File: src/rtl/mdu_hilo_pkg.sv
// Shared constants for the HI/LO multiply/divide unit: funct codes and the
// control FSM state encoding.
package mdu_hilo_pkg;

  // funct field codes handled (or observed) by the MDU
  localparam logic [5:0] F_MFHI  = 6'h10;
  localparam logic [5:0] F_MTHI  = 6'h11;
  localparam logic [5:0] F_MFLO  = 6'h12;
  localparam logic [5:0] F_MTLO  = 6'h13;
  localparam logic [5:0] F_MULT  = 6'h18;
  localparam logic [5:0] F_MULTU = 6'h19;
  localparam logic [5:0] F_DIV   = 6'h1A;
  localparam logic [5:0] F_DIVU  = 6'h1B;

  // FSM encoding
  localparam logic [1:0] S_IDLE = 2'd0;
  localparam logic [1:0] S_CALC = 2'd1;
  localparam logic [1:0] S_FIX  = 2'd2;

endpackage

File: src/rtl/mdu_divider.sv
// Restoring shift-subtract divider on unsigned magnitudes. load_i captures
// the operands, each step_i retires one quotient bit (MSB first). A zero
// divisor is flagged and the quotient forced to all ones.
module mdu_divider
  import mdu_hilo_pkg::*;
#(
  parameter int XLEN = 32
) (
  input  logic            clk_i,
  input  logic            rst_i,
  input  logic            load_i,
  input  logic            step_i,
  input  logic [XLEN-1:0] dividend_i,
  input  logic [XLEN-1:0] divisor_i,
  output logic [XLEN-1:0] quot_o,
  output logic [XLEN-1:0] rem_o,
  output logic            dz_o
);

  logic [XLEN-1:0] rem_q, quot_q, dvs_q;
  logic            dz_q;
  logic [XLEN:0]   partial;
  logic [XLEN-1:0] diff;
  logic            ge;

  // Shift the next dividend bit into the remainder and trial-subtract.
  // When ge holds, partial - divisor < divisor, so the low XLEN bits are exact.
  always_comb begin
    partial = {rem_q, quot_q[XLEN-1]};
    ge      = (partial >= {1'b0, dvs_q});
    diff    = partial[XLEN-1:0] - dvs_q;
  end

  // Operand capture and one restoring step per step_i
  always_ff @(posedge clk_i) begin
    if (rst_i) begin
      rem_q  <= '0;
      quot_q <= '0;
      dvs_q  <= '0;
      dz_q   <= 1'b0;
    end else if (load_i) begin
      rem_q  <= '0;
      quot_q <= dividend_i;
      dvs_q  <= divisor_i;
      dz_q   <= (divisor_i == '0);
    end else if (step_i) begin
      quot_q <= {quot_q[XLEN-2:0], ge};
      rem_q  <= ge ? diff : partial[XLEN-1:0];
    end
  end

  // With a zero divisor every trial succeeds, so the dividend shifts
  // straight through into the remainder; only the quotient needs forcing.
  assign quot_o = dz_q ? '1 : quot_q;
  assign rem_o  = rem_q;
  assign dz_o   = dz_q;

endmodule

File: src/rtl/mdu_hilo.sv
// Iterative multiply/divide unit with HI/LO registers (EX stage).
// MULT/MULTU/DIV/DIVU take 33 cycles; MTHI/MTLO write in one edge.
// Optional MDU_FAST_MUL_EN: single-cycle combinational multiply, HI/LO
// written one edge after acceptance. Without it no multiplier is inferred.
module mdu_hilo
  import mdu_hilo_pkg::*;
#(
  parameter int XLEN = 32,
  parameter int ITER = 32
) (
  input  logic            CLK,
  input  logic            RST,
  input  logic            start,
  input  logic [5:0]      funct,
  input  logic [XLEN-1:0] rs_data,
  input  logic [XLEN-1:0] rt_data,
  output logic            busy,
  output logic            done,
  output logic [XLEN-1:0] hi,
  output logic [XLEN-1:0] lo
);

  localparam int CW = $clog2(ITER);

  logic [1:0]        state_q, state_d;
  logic [CW-1:0]     cnt_q, cnt_d;
  logic [2*XLEN-1:0] acc_q, acc_d;
  logic [XLEN-1:0]   mcand_q, mcand_d;
  logic [XLEN-1:0]   hi_q, hi_d, lo_q, lo_d;
  logic              busy_q, busy_d, done_q, done_d;
  logic              mul_q, mul_d;    // op in flight is a multiply
  logic              qneg_q, qneg_d;  // product / quotient negative
  logic              rneg_q, rneg_d;  // remainder takes dividend's sign

  logic              is_mul, is_div, is_sgn, rs_neg, rt_neg;
  logic [XLEN-1:0]   rs_mag, rt_mag;
  logic [XLEN:0]     psum;
  logic [2*XLEN-1:0] prod_fix;
  logic [XLEN-1:0]   quot, rem;
  logic              dz;

  // Decode and operand magnitudes for the signed forms
  always_comb begin
    is_mul = (funct == F_MULT) || (funct == F_MULTU);
    is_div = (funct == F_DIV)  || (funct == F_DIVU);
    is_sgn = (funct == F_MULT) || (funct == F_DIV);
    rs_neg = is_sgn & rs_data[XLEN-1];
    rt_neg = is_sgn & rt_data[XLEN-1];
    rs_mag = rs_neg ? -rs_data : rs_data;
    rt_mag = rt_neg ? -rt_data : rt_data;
  end

  mdu_divider #(.XLEN(XLEN)) u_div (
    .clk_i      (CLK),
    .rst_i      (RST),
    .load_i     (start && (state_q == S_IDLE) && is_div),
    .step_i     ((state_q == S_CALC) && !mul_q),
    .dividend_i (rs_mag),
    .divisor_i  (rt_mag),
    .quot_o     (quot),
    .rem_o      (rem),
    .dz_o       (dz)
  );

  // Shift-add step: add the multiplicand into the upper half when the
  // multiplier LSB (acc[0]) is set, then shift the whole accumulator right.
  always_comb begin
    psum     = {1'b0, acc_q[2*XLEN-1:XLEN]} + (acc_q[0] ? {1'b0, mcand_q} : '0);
    prod_fix = qneg_q ? -acc_q : acc_q;
  end

  // Control FSM and next-state datapath
  always_comb begin
    state_d = state_q;
    cnt_d   = cnt_q;
    acc_d   = acc_q;
    mcand_d = mcand_q;
    hi_d    = hi_q;
    lo_d    = lo_q;
    busy_d  = busy_q;
    done_d  = 1'b0;
    mul_d   = mul_q;
    qneg_d  = qneg_q;
    rneg_d  = rneg_q;
    case (state_q)
      S_IDLE: begin
        if (start) begin
          if (is_mul || is_div) begin
            mul_d   = is_mul;
            qneg_d  = rs_neg ^ rt_neg;
            rneg_d  = rs_neg;
            cnt_d   = '0;
            busy_d  = 1'b1;
            mcand_d = rs_mag;
            acc_d   = {{XLEN{1'b0}}, rt_mag};
            state_d = S_CALC;
`ifdef MDU_FAST_MUL_EN
            // Whole magnitude product now; FIX applies the sign next edge
            if (is_mul) begin
              acc_d   = {{XLEN{1'b0}}, rs_mag} * {{XLEN{1'b0}}, rt_mag};
              state_d = S_FIX;
            end
`endif
          end else if (funct == F_MTHI) begin
            hi_d = rs_data;
          end else if (funct == F_MTLO) begin
            lo_d = rs_data;
          end
        end
      end
      S_CALC: begin
        if (mul_q) acc_d = {psum, acc_q[XLEN-1:1]};
        cnt_d = cnt_q + CW'(1);
        if (cnt_q == CW'(ITER - 1)) state_d = S_FIX;
      end
      S_FIX: begin
        if (mul_q) begin
          hi_d = prod_fix[2*XLEN-1:XLEN];
          lo_d = prod_fix[XLEN-1:0];
        end else begin
          // Divide-by-zero quotient stays all ones; remainder sign
          // restore returns the raw dividend in that case.
          lo_d = (qneg_q && !dz) ? -quot : quot;
          hi_d = rneg_q ? -rem : rem;
        end
        busy_d  = 1'b0;
        done_d  = 1'b1;
        state_d = S_IDLE;
      end
      default: state_d = S_IDLE;
    endcase
  end

  // State registers; reset discards any in-flight operation
  always_ff @(posedge CLK) begin
    if (RST) begin
      state_q <= S_IDLE;
      cnt_q   <= '0;
      acc_q   <= '0;
      mcand_q <= '0;
      hi_q    <= '0;
      lo_q    <= '0;
      busy_q  <= 1'b0;
      done_q  <= 1'b0;
      mul_q   <= 1'b0;
      qneg_q  <= 1'b0;
      rneg_q  <= 1'b0;
    end else begin
      state_q <= state_d;
      cnt_q   <= cnt_d;
      acc_q   <= acc_d;
      mcand_q <= mcand_d;
      hi_q    <= hi_d;
      lo_q    <= lo_d;
      busy_q  <= busy_d;
      done_q  <= done_d;
      mul_q   <= mul_d;
      qneg_q  <= qneg_d;
      rneg_q  <= rneg_d;
    end
  end

  assign busy = busy_q;
  assign done = done_q;
  assign hi   = hi_q;
  assign lo   = lo_q;

endmodule

File: config.mk
export PLATFORM = ihp-sg13g2
export DESIGN_NAME = mdu_hilo
export DESIGN_NICKNAME = d
export VERILOG_FILES = /design/src/rtl/mdu_hilo_pkg.sv /design/src/rtl/mdu_divider.sv /design/src/rtl/mdu_hilo.sv
export SDC_FILE = /design/constraint.sdc
export NUM_CORES = 1
export LEC_CHECK = 0
export ABC_CLOCK_PERIOD_IN_PS = 2900
export BUFFER_PORTS_ARGS = -buffer_cell sg13g2_buf_2
export CAP_MARGIN = 10
export CORE_UTILIZATION = 45
export DETAILED_ROUTE_END_ITERATION = 7
export RECOVER_POWER = 100
export SKIP_LAST_GASP = 1
export SLEW_MARGIN = 20
export SYNTH_ARGS = -nofsm -noshare
export SYNTH_HDL_FRONTEND = slang
export SYNTH_SLANG_ARGS = --single-unit
File: constraint.sdc
create_clock -name CLK -period 2.9 [get_ports CLK]
set_clock_uncertainty 0.1 [all_clocks]
set_input_delay 0 -clock CLK [delete_from_list [all_inputs] [get_ports CLK]]
set_output_delay 0 -clock CLK [all_outputs]
set_load 0.005 [all_outputs]
==> results.json, run 1 <==
{
  "final_cell_mix": "buf_1, nor2_1, nand2_1",
  "post-route-util_pct": 52.44,
  "required_ps": 2950,
  "vias": 22170,
  "period_share_pct": 97.66,
  "hold_class": "in -> reg",
  "grt_max_degree": 9,
  "grt_pass1_wl_um": 154200,
  "cts.sinks": 269,
  "root_buffer": "buf_16",
  "drt-pass1-iter-count": 5,
  "ys.flop_type": "dfrbpq_1",
  "drt_iter0_markers": 1945,
  "final_max_slew_viol_count": 0,
  "drv_fanout": 0,
  "cts-buffers-inserted": 43,
  "gp_congestion": 0.5671,
  "slew_headroom_pct": 72.43,
  "fp.dieArea_um2": 107300,
  "grt-ovfl-total": 0,
  "die_w_um": 327.6,
  "fin_nets": 3519,
  "total_power_mw": 9.652,
  "crit_chain": "xnor2_1 -> or3_1 -> nand2_2 -> nor4_2 -> or3_1 -> o21ai_1 -> a21o_2 -> nor4_2 -> nor3_2 -> a221oi_1 -> or3_1 -> nand3b_1 -> a221oi_1 -> nand2b_1 -> nand3_1",
  "antenna_left": 0,
  "start_util_pct": 45.29,
  "cpMostUsedCell": "or3_1",
  "clock_path_buffers": 3,
  "peakVddDrop_v": 0.01141,
  "drt-total-wl_um": 105300,
  "drc": 0,
  "ys_ff_latch": 269,
  "final_common_cell": "buf_1",
  "max_stage_delay_ps": 290,
  "syn_avg_cell_area_um2": 12.93,
  "p_leak_nw": 2720,
  "die_y_um": 327.6,
  "rows": 77,
  "ios": 139,
  "place_hpwl_um": 85790,
  "antenna_found_initial": 0,
  "fmax_mhz": 353.1,
  "clkTransAtPathRegs_ps": 30,
  "grtUsageTotal_pct": 12.47,
  "htreeDepth": 3,
  "tightest_slew_ps": 691.3,
  "rsz0062_at_grt": "true",
  "layout-drive-gt1-share_pct": 6.027,
  "max_cap_violations": 0,
  "fin_crit_ps": 2832,
  "taps": 0,
  "io_buffers": 138,
  "ys_seq_area_share_pct": 34.20,
  "power_density_nw_per_um2": 216.3,
  "critPathCaptureType": "flip-flop",
  "startpoint_type": "flip-flop",
  "synth-warning-count": 1,
  "wl_per_cell_um": 30.50,
  "crit_fanout": 8,
  "instances_no_fill": 3451,
  "setup_viol": 0,
  "grt_pass1_vias": 20950,
  "arrival_ps": 2890,
  "place_inst": 3288,
  "cts_tree": "built",
  "worst_path_max_delay_cell": "dfrbpq_1",
  "n_antenna_cell": 0,
  "core_um2": 85080,
  "yosysUniqueCellTypes": 35,
  "clk_latency_ps": 280,
  "area_growth_pct": 15.78,
  "critical_path_class": "reg -> reg",
  "status": "complete, no violations",
  "vias_per_cell": 6.424,
  "netlist_area_um2": 38530,
  "synthCells": 2980,
  "hold_viol": 0
}
==> logic make-up (layout without fill, tap and decap cells) <==
family | Yosys count | in the layout | synth area share (%)
muxes | 8 | 8 | 0.3767
and+or+nand+nor | 1154 | 1154 | 25.27
other | 1 | 269 | 0.01884
AOI/OAI and AO/OA | 725 | 725 | 19.02
DFF | 269 | 269 | 34.20
xor gates and xnor gates | 294 | 294 | 11.08
buffers and inverters | 529 | 732 | 10.04
==> timing repair <==
action | 4_1_cts | 5_1_grt
hold buffers | 58 | 0
resized for setup | 2 | 49
endpoints found under the hold margin | 137 | 0
setup buffers | 5 | 50
endpoints found under the setup margin | 6 | 59
pin swaps | 8 | 56
==> through the flow <==
| stage | area, µm² | hold WS [ps] | TNS (ps) | worst slack, ps |
|---|---|---|---|---|
| floorplan | 40500 | 29.47 | -105.8 | -105.8 |
| global placement | 40870 | 123.8 | 0 | 36.09 |
| detailed placement | 40870 | 123.3 | -73.70 | -36.94 |
| CTS | 44110 | 8.854 | 0 | 3.234 |
| global route | 44620 | 40.03 | -670.4 | -83.09 |
| finish | 44620 | 31.77 | 0 | 67.95 |
==> final timing paths <==
kind | depth (start not counted) | slack [ps] | startpoint | end
max reg2reg | 15 | 70 | acc_q[43]$_SDFFE_PP0P_ | acc_q[62]$_SDFFE_PP0P_
min | 5 | 30 | rt_data[23] | u_div.dvs_q[23]$_SDFFE_PP0P_
max | 15 | 70 | acc_q[43]$_SDFFE_PP0P_ | acc_q[62]$_SDFFE_PP0P_
min reg2reg | 2 | 200 | lo[16]$_SDFFE_PP0P_ | lo[16]$_SDFFE_PP0P_
==> state kept, by name (all words and copies together), names as in the netlist, 2 cells and up <==
register,cells
acc_q,64
hi,32
lo,32
mcand_q,32
u_div.dvs_q,32
u_div.quot_q,32
u_div.rem_o,32
cnt_q,5
state_q,2
==> layout make-up <==
type	instances	area, µm²
Clock buffer	50	2246
Inverter	106	577.0
Fill cell	5037	40470
Timing Repair Buffer	576	4955
Multi-Input combinational cell	2181	21690
Tie cell	269	1952
Sequential cell	269	13200
==> worst max-delay path, delay by kind of cell, from the launching register on <==
kind | cells | cell delay (ps)
simple gates | 10 | 1400
xor+xnor | 1 | 150
compound gates | 4 | 770
flops | 1 | 290
==> power by group <==
group | switching (mW) | internal (mW) | total (mW)
Clock | 1.25 | 2.48 | 3.74
Sequential | 0.0310 | 5.07 | 5.11
Combinational | 0.491 | 0.319 | 0.810
==> cells in the mapped netlist (3+ instances only) <==
cell type / number / area share [%]
nor2_1: 407 / 7.7
buf_1: 351 / 6.6
nand2_1: 290 / 5.5
a21oi_1: 288 / 6.8
dfrbpq_1: 269 / 34
o21ai_1: 243 / 5.7
xnor2_1: 196 / 7.4
inv_1: 105 / 1.5
a221oi_1: 98 / 3.7
nor3_1: 98 / 2.3
xor2_1: 98 / 3.7
nand3_1: 73 / 1.7
a22oi_1: 71 / 2.0
buf_2: 57 / 1.3
nand2b_1: 50 / 1.2
or2_1: 43 / 1.0
and2_1: 35 / 0.82
nor2b_1: 34 / 0.80
or3_1: 29 / 0.96
a21o_1: 25 / 0.82
nand3b_1: 19 / 0.63
nor4_1: 18 / 0.51
or4_1: 15 / 0.57
buf_4: 14 / 0.53
nand4_1: 14 / 0.40
nor4_2: 11 / 0.62
and3_1: 10 / 0.33
mux2_1: 8 / 0.38
and4_1: 3 / 0.11
nor3_2: 3 / 0.13
==> layer usage <==
layer / GRT usage [%] / wire length [µm] / vias up
Metal5: 0 / 116 / -
Metal2: 30.44 / 50250 / 10300
Metal1: - / - / 10780
Metal4: 0.9171 / 8490 / 16
Metal3: 19.62 / 46400 / 1069
(Power assumes the default switching activity.)
==> inputs of run 2 (changes only) <==
--- a/config.mk
+++ b/config.mk
@@ -10,6 +10,7 @@
 export CAP_MARGIN = 10
 export CORE_UTILIZATION = 45
 export DETAILED_ROUTE_END_ITERATION = 7
+export PLACE_DENSITY = 0.67
 export RECOVER_POWER = 100
 export SKIP_LAST_GASP = 1
 export SLEW_MARGIN = 20
==> results.json, run 2 (synthesized netlist as in run 1, its figures left out) <==
{
  "vias_per_cell": 6.420,
  "hold_class": "in -> reg",
  "cts.sinks": 269,
  "grtUsagemetal4_pct": 1.059,
  "fin_nets": 3573,
  "drc": 0,
  "status": "complete, no violations",
  "required_ps": 2960,
  "p_leak_nw": 2701,
  "rows": 77,
  "cts-buffers-inserted": 43,
  "final_common_cell": "buf_1",
  "antenna_left": 0,
  "max_cap_violations": 0,
  "drt-total-wl_um": 105600,
  "seq_power_share_pct": 52.7,
  "grt_use_metal3_pct": 19.72,
  "io_buffers": 138,
  "grtUsageTotal_pct": 12.49,
  "final_max_slew_viol_count": 0,
  "largest_register": "acc_q",
  "arrival_ps": 2890,
  "start_util_pct": 45.29,
  "place_hpwl_um": 85890,
  "clk_latency_ps": 280,
  "fin_crit_ps": 2838,
  "power_density_nw_per_um2": 214.9,
  "rsz0062_at_grt": "true",
  "critical_path_class": "reg -> reg",
  "area_growth_pct": 16.87,
  "grt_max_degree": 9,
  "dpl_worst_slack_ps": -28.46,
  "setup_slack_ps": 62.32,
  "holdWs_ps": 52.99,
  "antenna_found_initial": 0,
  "grt_pass1_wl_um": 155100,
  "grt_pass1_vias": 21140,
  "startpoint_type": "flip-flop",
  "layout-drive-gt1-share_pct": 6.049,
  "core_um2": 85080,
  "final_cell_mix": "buf_1, nor2_1, nand2_1",
  "htreeDepth": 3,
  "fp.dieArea_um2": 107300,
  "critPathCaptureType": "flip-flop",
  "hold_viol": 0,
  "clkTransAtPathRegs_ps": 30,
  "drv_fanout": 0,
  "ios": 139,
  "grt_util_metal2_pct": 30.25,
  "gp_congestion": 0.5796,
  "power.share.combinational_pct": 8.8,
  "die_w_um": 327.6,
  "switching_share_pct": 18.37,
  "grt-ovfl-total": 0,
  "clock_path_buffers": 3,
  "top_usage_layer": "Metal2",
  "largest_reg_flops": 64,
  "crit_fanout": 5,
  "cts_tree": "built",
  "fmax_mhz": 352.4,
  "drt_iter0_markers": 1910,
  "period_share_pct": 97.85,
  "taps": 0,
  "die_y_um": 327.6,
  "root_buffer": "buf_16",
  "p_switching_mw": 1.778,
  "slew_headroom_pct": 80.14,
  "tightest_slew_ps": 498.0,
  "setup_viol": 0,
  "clkPwrFrac_pct": 38.5,
  "vias": 22500,
  "n_antenna_cell": 0,
  "p_int_mw": 7.899,
  "peakVddDrop_v": 0.01045,
  "wl_per_cell_um": 30.12,
  "drt-pass1-iter-count": 5
}
run 2: area by class of cell:
cell class,count,area (µm²)
Tie cell,269,1952
Clock buffer,50,2246
Inverter,106,577.0
Multi-Input combinational cell,2181,21690
Timing Repair Buffer,630,5371
Fill cell,4990,40050
Sequential cell,269,13190
run 2: routing by layer:
metal   routed length (µm)  vias up
Metal1                   -    10920
Metal2               49860    10400
Metal3               46350     1146
Metal4                9083       39
Metal5                 269        -
run 2: path summary, 6_finish.rpt:
path / start / to / slack (ps) / cells past startpoint
setup / recovery: u_div.quot_q[2]$_SDFFE_PP0P_ / lo[26]$_SDFFE_PP0P_ / 60 / 15
setup reg to reg: u_div.quot_q[2]$_SDFFE_PP0P_ / lo[26]$_SDFFE_PP0P_ / 60 / 15
hold / removal: rt_data[23] / u_div.dvs_q[23]$_SDFFE_PP0P_ / 50 / 5
hold reg to reg: lo[8]$_SDFFE_PP0P_ / lo[8]$_SDFFE_PP0P_ / 200 / 2
run 2: stage by stage:
step	std cells	util [%]	area (µm²)	power, mW	setup TNS, ps
4_1_cts	3433	52.08	44310	9.590	0
6_report	3505	52.93	45030	9.680	0
3_5_place_dp	3321	48.31	41110	5.844	-69.95
3_3_place_gp	3321	48.31	41110	5.824	0
5_1_grt	3505	52.93	45030	9.898	-1061
2_1_floorplan	3248	-	40500	5.653	-105.8
run 2: repair_timing:
| item | 4_1_cts | 5_1_grt |
|---|---|---|
| gates resized for setup | 0 | 62 |
| hold buffers | 56 | 0 |
| endpoints found under the setup margin | 7 | 63 |
| pin swaps | 6 | 80 |
| setup buffers | 6 | 73 |
| gates cloned | 0 | 0 |
| endpoints found under the hold margin | 136 | 0 |
run 2: critical path, cell delays in order, from the launching register on:
cell      delay, ps
dfrbpq_1        220
or4_1           230
or4_1           190
nand3b_1        140
or4_1           240
or4_1           240
nor3_2          130
nand2b_1        130
nor3_2          140
nand2b_1        120
buf_2           110
or3_1           160
o21ai_1         130
xor2_1          120
a221oi_1        210
or2_1           120
run 2: power groups by stage:
stage	Sequential [mW]	Clock, mW	Combinational [mW]
floorplan	5.12	0	0.533
global placement	5.14	0	0.681
detailed placement	5.14	0	0.700
CTS	5.10	3.73	0.758
global route	5.11	3.87	0.925
finish	5.10	3.72	0.851
==> inputs of run 3 (changes only) <==
--- a/config.mk
+++ b/config.mk
@@ -8,6 +8,7 @@
 export ABC_CLOCK_PERIOD_IN_PS = 2900
 export BUFFER_PORTS_ARGS = -buffer_cell sg13g2_buf_2
 export CAP_MARGIN = 10
+export CORE_ASPECT_RATIO = 0.8
 export CORE_UTILIZATION = 45
 export DETAILED_ROUTE_END_ITERATION = 7
 export PLACE_DENSITY = 0.67
==> results.json, run 3 (synthesized netlist as in run 1, its figures left out) <==
{
  "status": "complete, but fails checks",
  "violations": "negative setup slack",
  "rows": 68,
  "required_ps": 2950,
  "vias_per_cell": 6.452,
  "arrival_ps": 3000,
  "largest_reg_flops": 64,
  "io_buffers": 138,
  "start_util_pct": 45.86,
  "grt_pass1_vias": 21620,
  "place_hpwl_um": 85700,
  "critical_path_class": "reg -> reg",
  "fin_tns_setup_ps": -93.00,
  "postPlaceCellArea_um2": 40940,
  "max_cap_violations": 0,
  "wl_per_cell_um": 30.42,
  "largest_register": "acc_q",
  "grtUsageTotal_pct": 12.50,
  "taps": 0,
  "p_leak_nw": 2656,
  "vias": 22500,
  "gp_congestion": 0.5597,
  "final_max_slew_viol_count": 0,
  "htreeDepth": 3,
  "grt-ovfl-total": 0,
  "drc": 0,
  "cts-buffers-inserted": 43,
  "max_stage_delay_ps": 240,
  "holdWs_ps": 40.47,
  "grt_max_degree": 9,
  "peakVddDrop_v": 0.005678,
  "power_density_nw_per_um2": 215.5,
  "crit_chain": "nor4_2 -> nand4_1 -> buf_1 -> or4_1 -> or4_1 -> or3_1 -> or4_1 -> or4_1 -> or3_1 -> or3_1 -> or3_1 -> nor2_2 -> mux2_1 -> mux2_1 -> o21ai_1 -> o21ai_1",
  "crit_fanout": 3,
  "drt-total-wl_um": 106100,
  "hold-path-cell-count": 5,
  "period_share_pct": 101.7,
  "worst_path_max_delay_cell": "or4_1",
  "clk_latency_ps": 280,
  "setup_slack_ps": -49.43,
  "r2r-end": "hi[31]$_SDFFE_PP0P_",
  "drv_fanout": 0,
  "die_y_um": 296.7,
  "fin_nets": 3556,
  "area_growth_pct": 16.72,
  "grt_pass1_wl_um": 156000,
  "startpoint_type": "flip-flop",
  "clkTransAtPathRegs_ps": 30,
  "core_um2": 84020,
  "tightest_slew_ps": 571.4,
  "rsz0062_at_grt": "true",
  "ios": 139,
  "layout-drive-gt1-share_pct": 6.021,
  "drt-pass1-iter-count": 5,
  "slew_headroom_pct": 77.21,
  "final_common_cell": "buf_1",
  "fin_crit_ps": 2949,
  "fp.dieArea_um2": 107500,
  "hold_start": "rt_data[1]",
  "hold_class": "in -> reg",
  "critPathCaptureType": "flip-flop",
  "final_cell_mix": "buf_1, nor2_1, a21oi_1, nand2_1, tiehi",
  "reg2reg_setup_slack_ps": -50,
  "die_w_um": 362.2,
  "hold_end": "u_div.dvs_q[1]$_SDFFE_PP0P_",
  "fmax_mhz": 339.0,
  "drt_iter0_markers": 1953,
  "cts.sinks": 269,
  "r2r_start": "u_div.rem_o[0]$_SDFFE_PP0P_",
  "reg2reg_depth": 16,
  "n_antenna_cell": 0,
  "setup_viol": 3,
  "antenna_left": 0,
  "root_buffer": "buf_16",
  "finish.instance_area_um2": 44980,
  "hold_viol": 0,
  "dpl_worst_slack_ps": -74.40,
  "total_power_mw": 9.694,
  "antenna_found_initial": 0,
  "cts_tree": "built",
  "clock_path_buffers": 3
}
-- run 3: cell types whose count changed in the layout (fill, tap and decap cells not counted), moves of 5 or more --
| cell | before | now |
|---|---|---|
| buf_2 | 93 | 87 |
| dfrbpq_1 | 261 | 253 |
| buf_4 | 10 | 2 |
| dfrbpq_2 | 8 | 16 |
| buf_8 | 4 | 9 |
| buf_1 | 468 | 457 |
-- run 3: how the worst max path moves through the flow --
stage / start / end
6_report: u_div.rem_o[0]$_SDFFE_PP0P_ / hi[31]$_SDFFE_PP0P_
5_1_grt: rt_data[0] / acc_q[31]$_SDFFE_PP0P_
4_1_cts: u_div.rem_o[0]$_SDFFE_PP0P_ / hi[31]$_SDFFE_PP0P_
3_5_place_dp: acc_q[0]$_SDFFE_PP0P_ / hi[31]$_SDFFE_PP0P_
3_3_place_gp: acc_q[0]$_SDFFE_PP0P_ / hi[31]$_SDFFE_PP0P_
2_1_floorplan: u_div.rem_o[0]$_SDFFE_PP0P_ / hi[31]$_SDFFE_PP0P_
-- run 3: power breakdown --
| group | switching, mW | internal (mW) |
|---|---|---|
| clock | 1.25 | 2.48 |
| sequential | 0.0322 | 5.07 |
| combinational | 0.511 | 0.344 |
| total | 1.79 | 7.90 |
-- run 3: timing repair --
item                       4_1_cts  5_1_grt
resized for setup                5       67
setup endpoints to repair        7       61
hold endpoints to repair       124        0
hold buffers                    58        0
setup buffers                   31       59
pin swaps                       12       77
-- run 3: layer usage --
metal | vias up | routed length, µm | share of wire, % | GRT usage [%]
Metal1 | 10870 | - | - | -
Metal2 | 10410 | 46640 | 44 | 27.83
Metal3 | 1194 | 49960 | 47 | 21.47
Metal4 | 28 | 9331 | 8.8 | 1.365
Metal5 | - | 195 | 0.18 | 0
-- run 3: layout make-up --
cell class                 instances  area (µm²)
timing repair buffer             613        5316
fill                            4842       39040
clock buffer                      50        2246
sequential                       269       13210
tie                              269        1952
inverter                         106       578.8
multi-input combinational       2181       21680
-- run 3: stage by stage --
step | cells | utilization (%)
after floorplan | 3248 | -
after global placement | 3297 | 48.73
after detailed placement | 3297 | 48.73
after CTS | 3436 | 52.84
after global routing | 3488 | 53.53
final | 3488 | 53.53
-- run 3: critical path: cells and delay by family (launching register included) --
kind                   cells  cell delay, ps
flip-flops                 1             190
multiplexers               2             300
AND/OR/NAND/NOR           11            1990
AO/OA/AOI/OAI              2             150
buffers and inverters      1             110
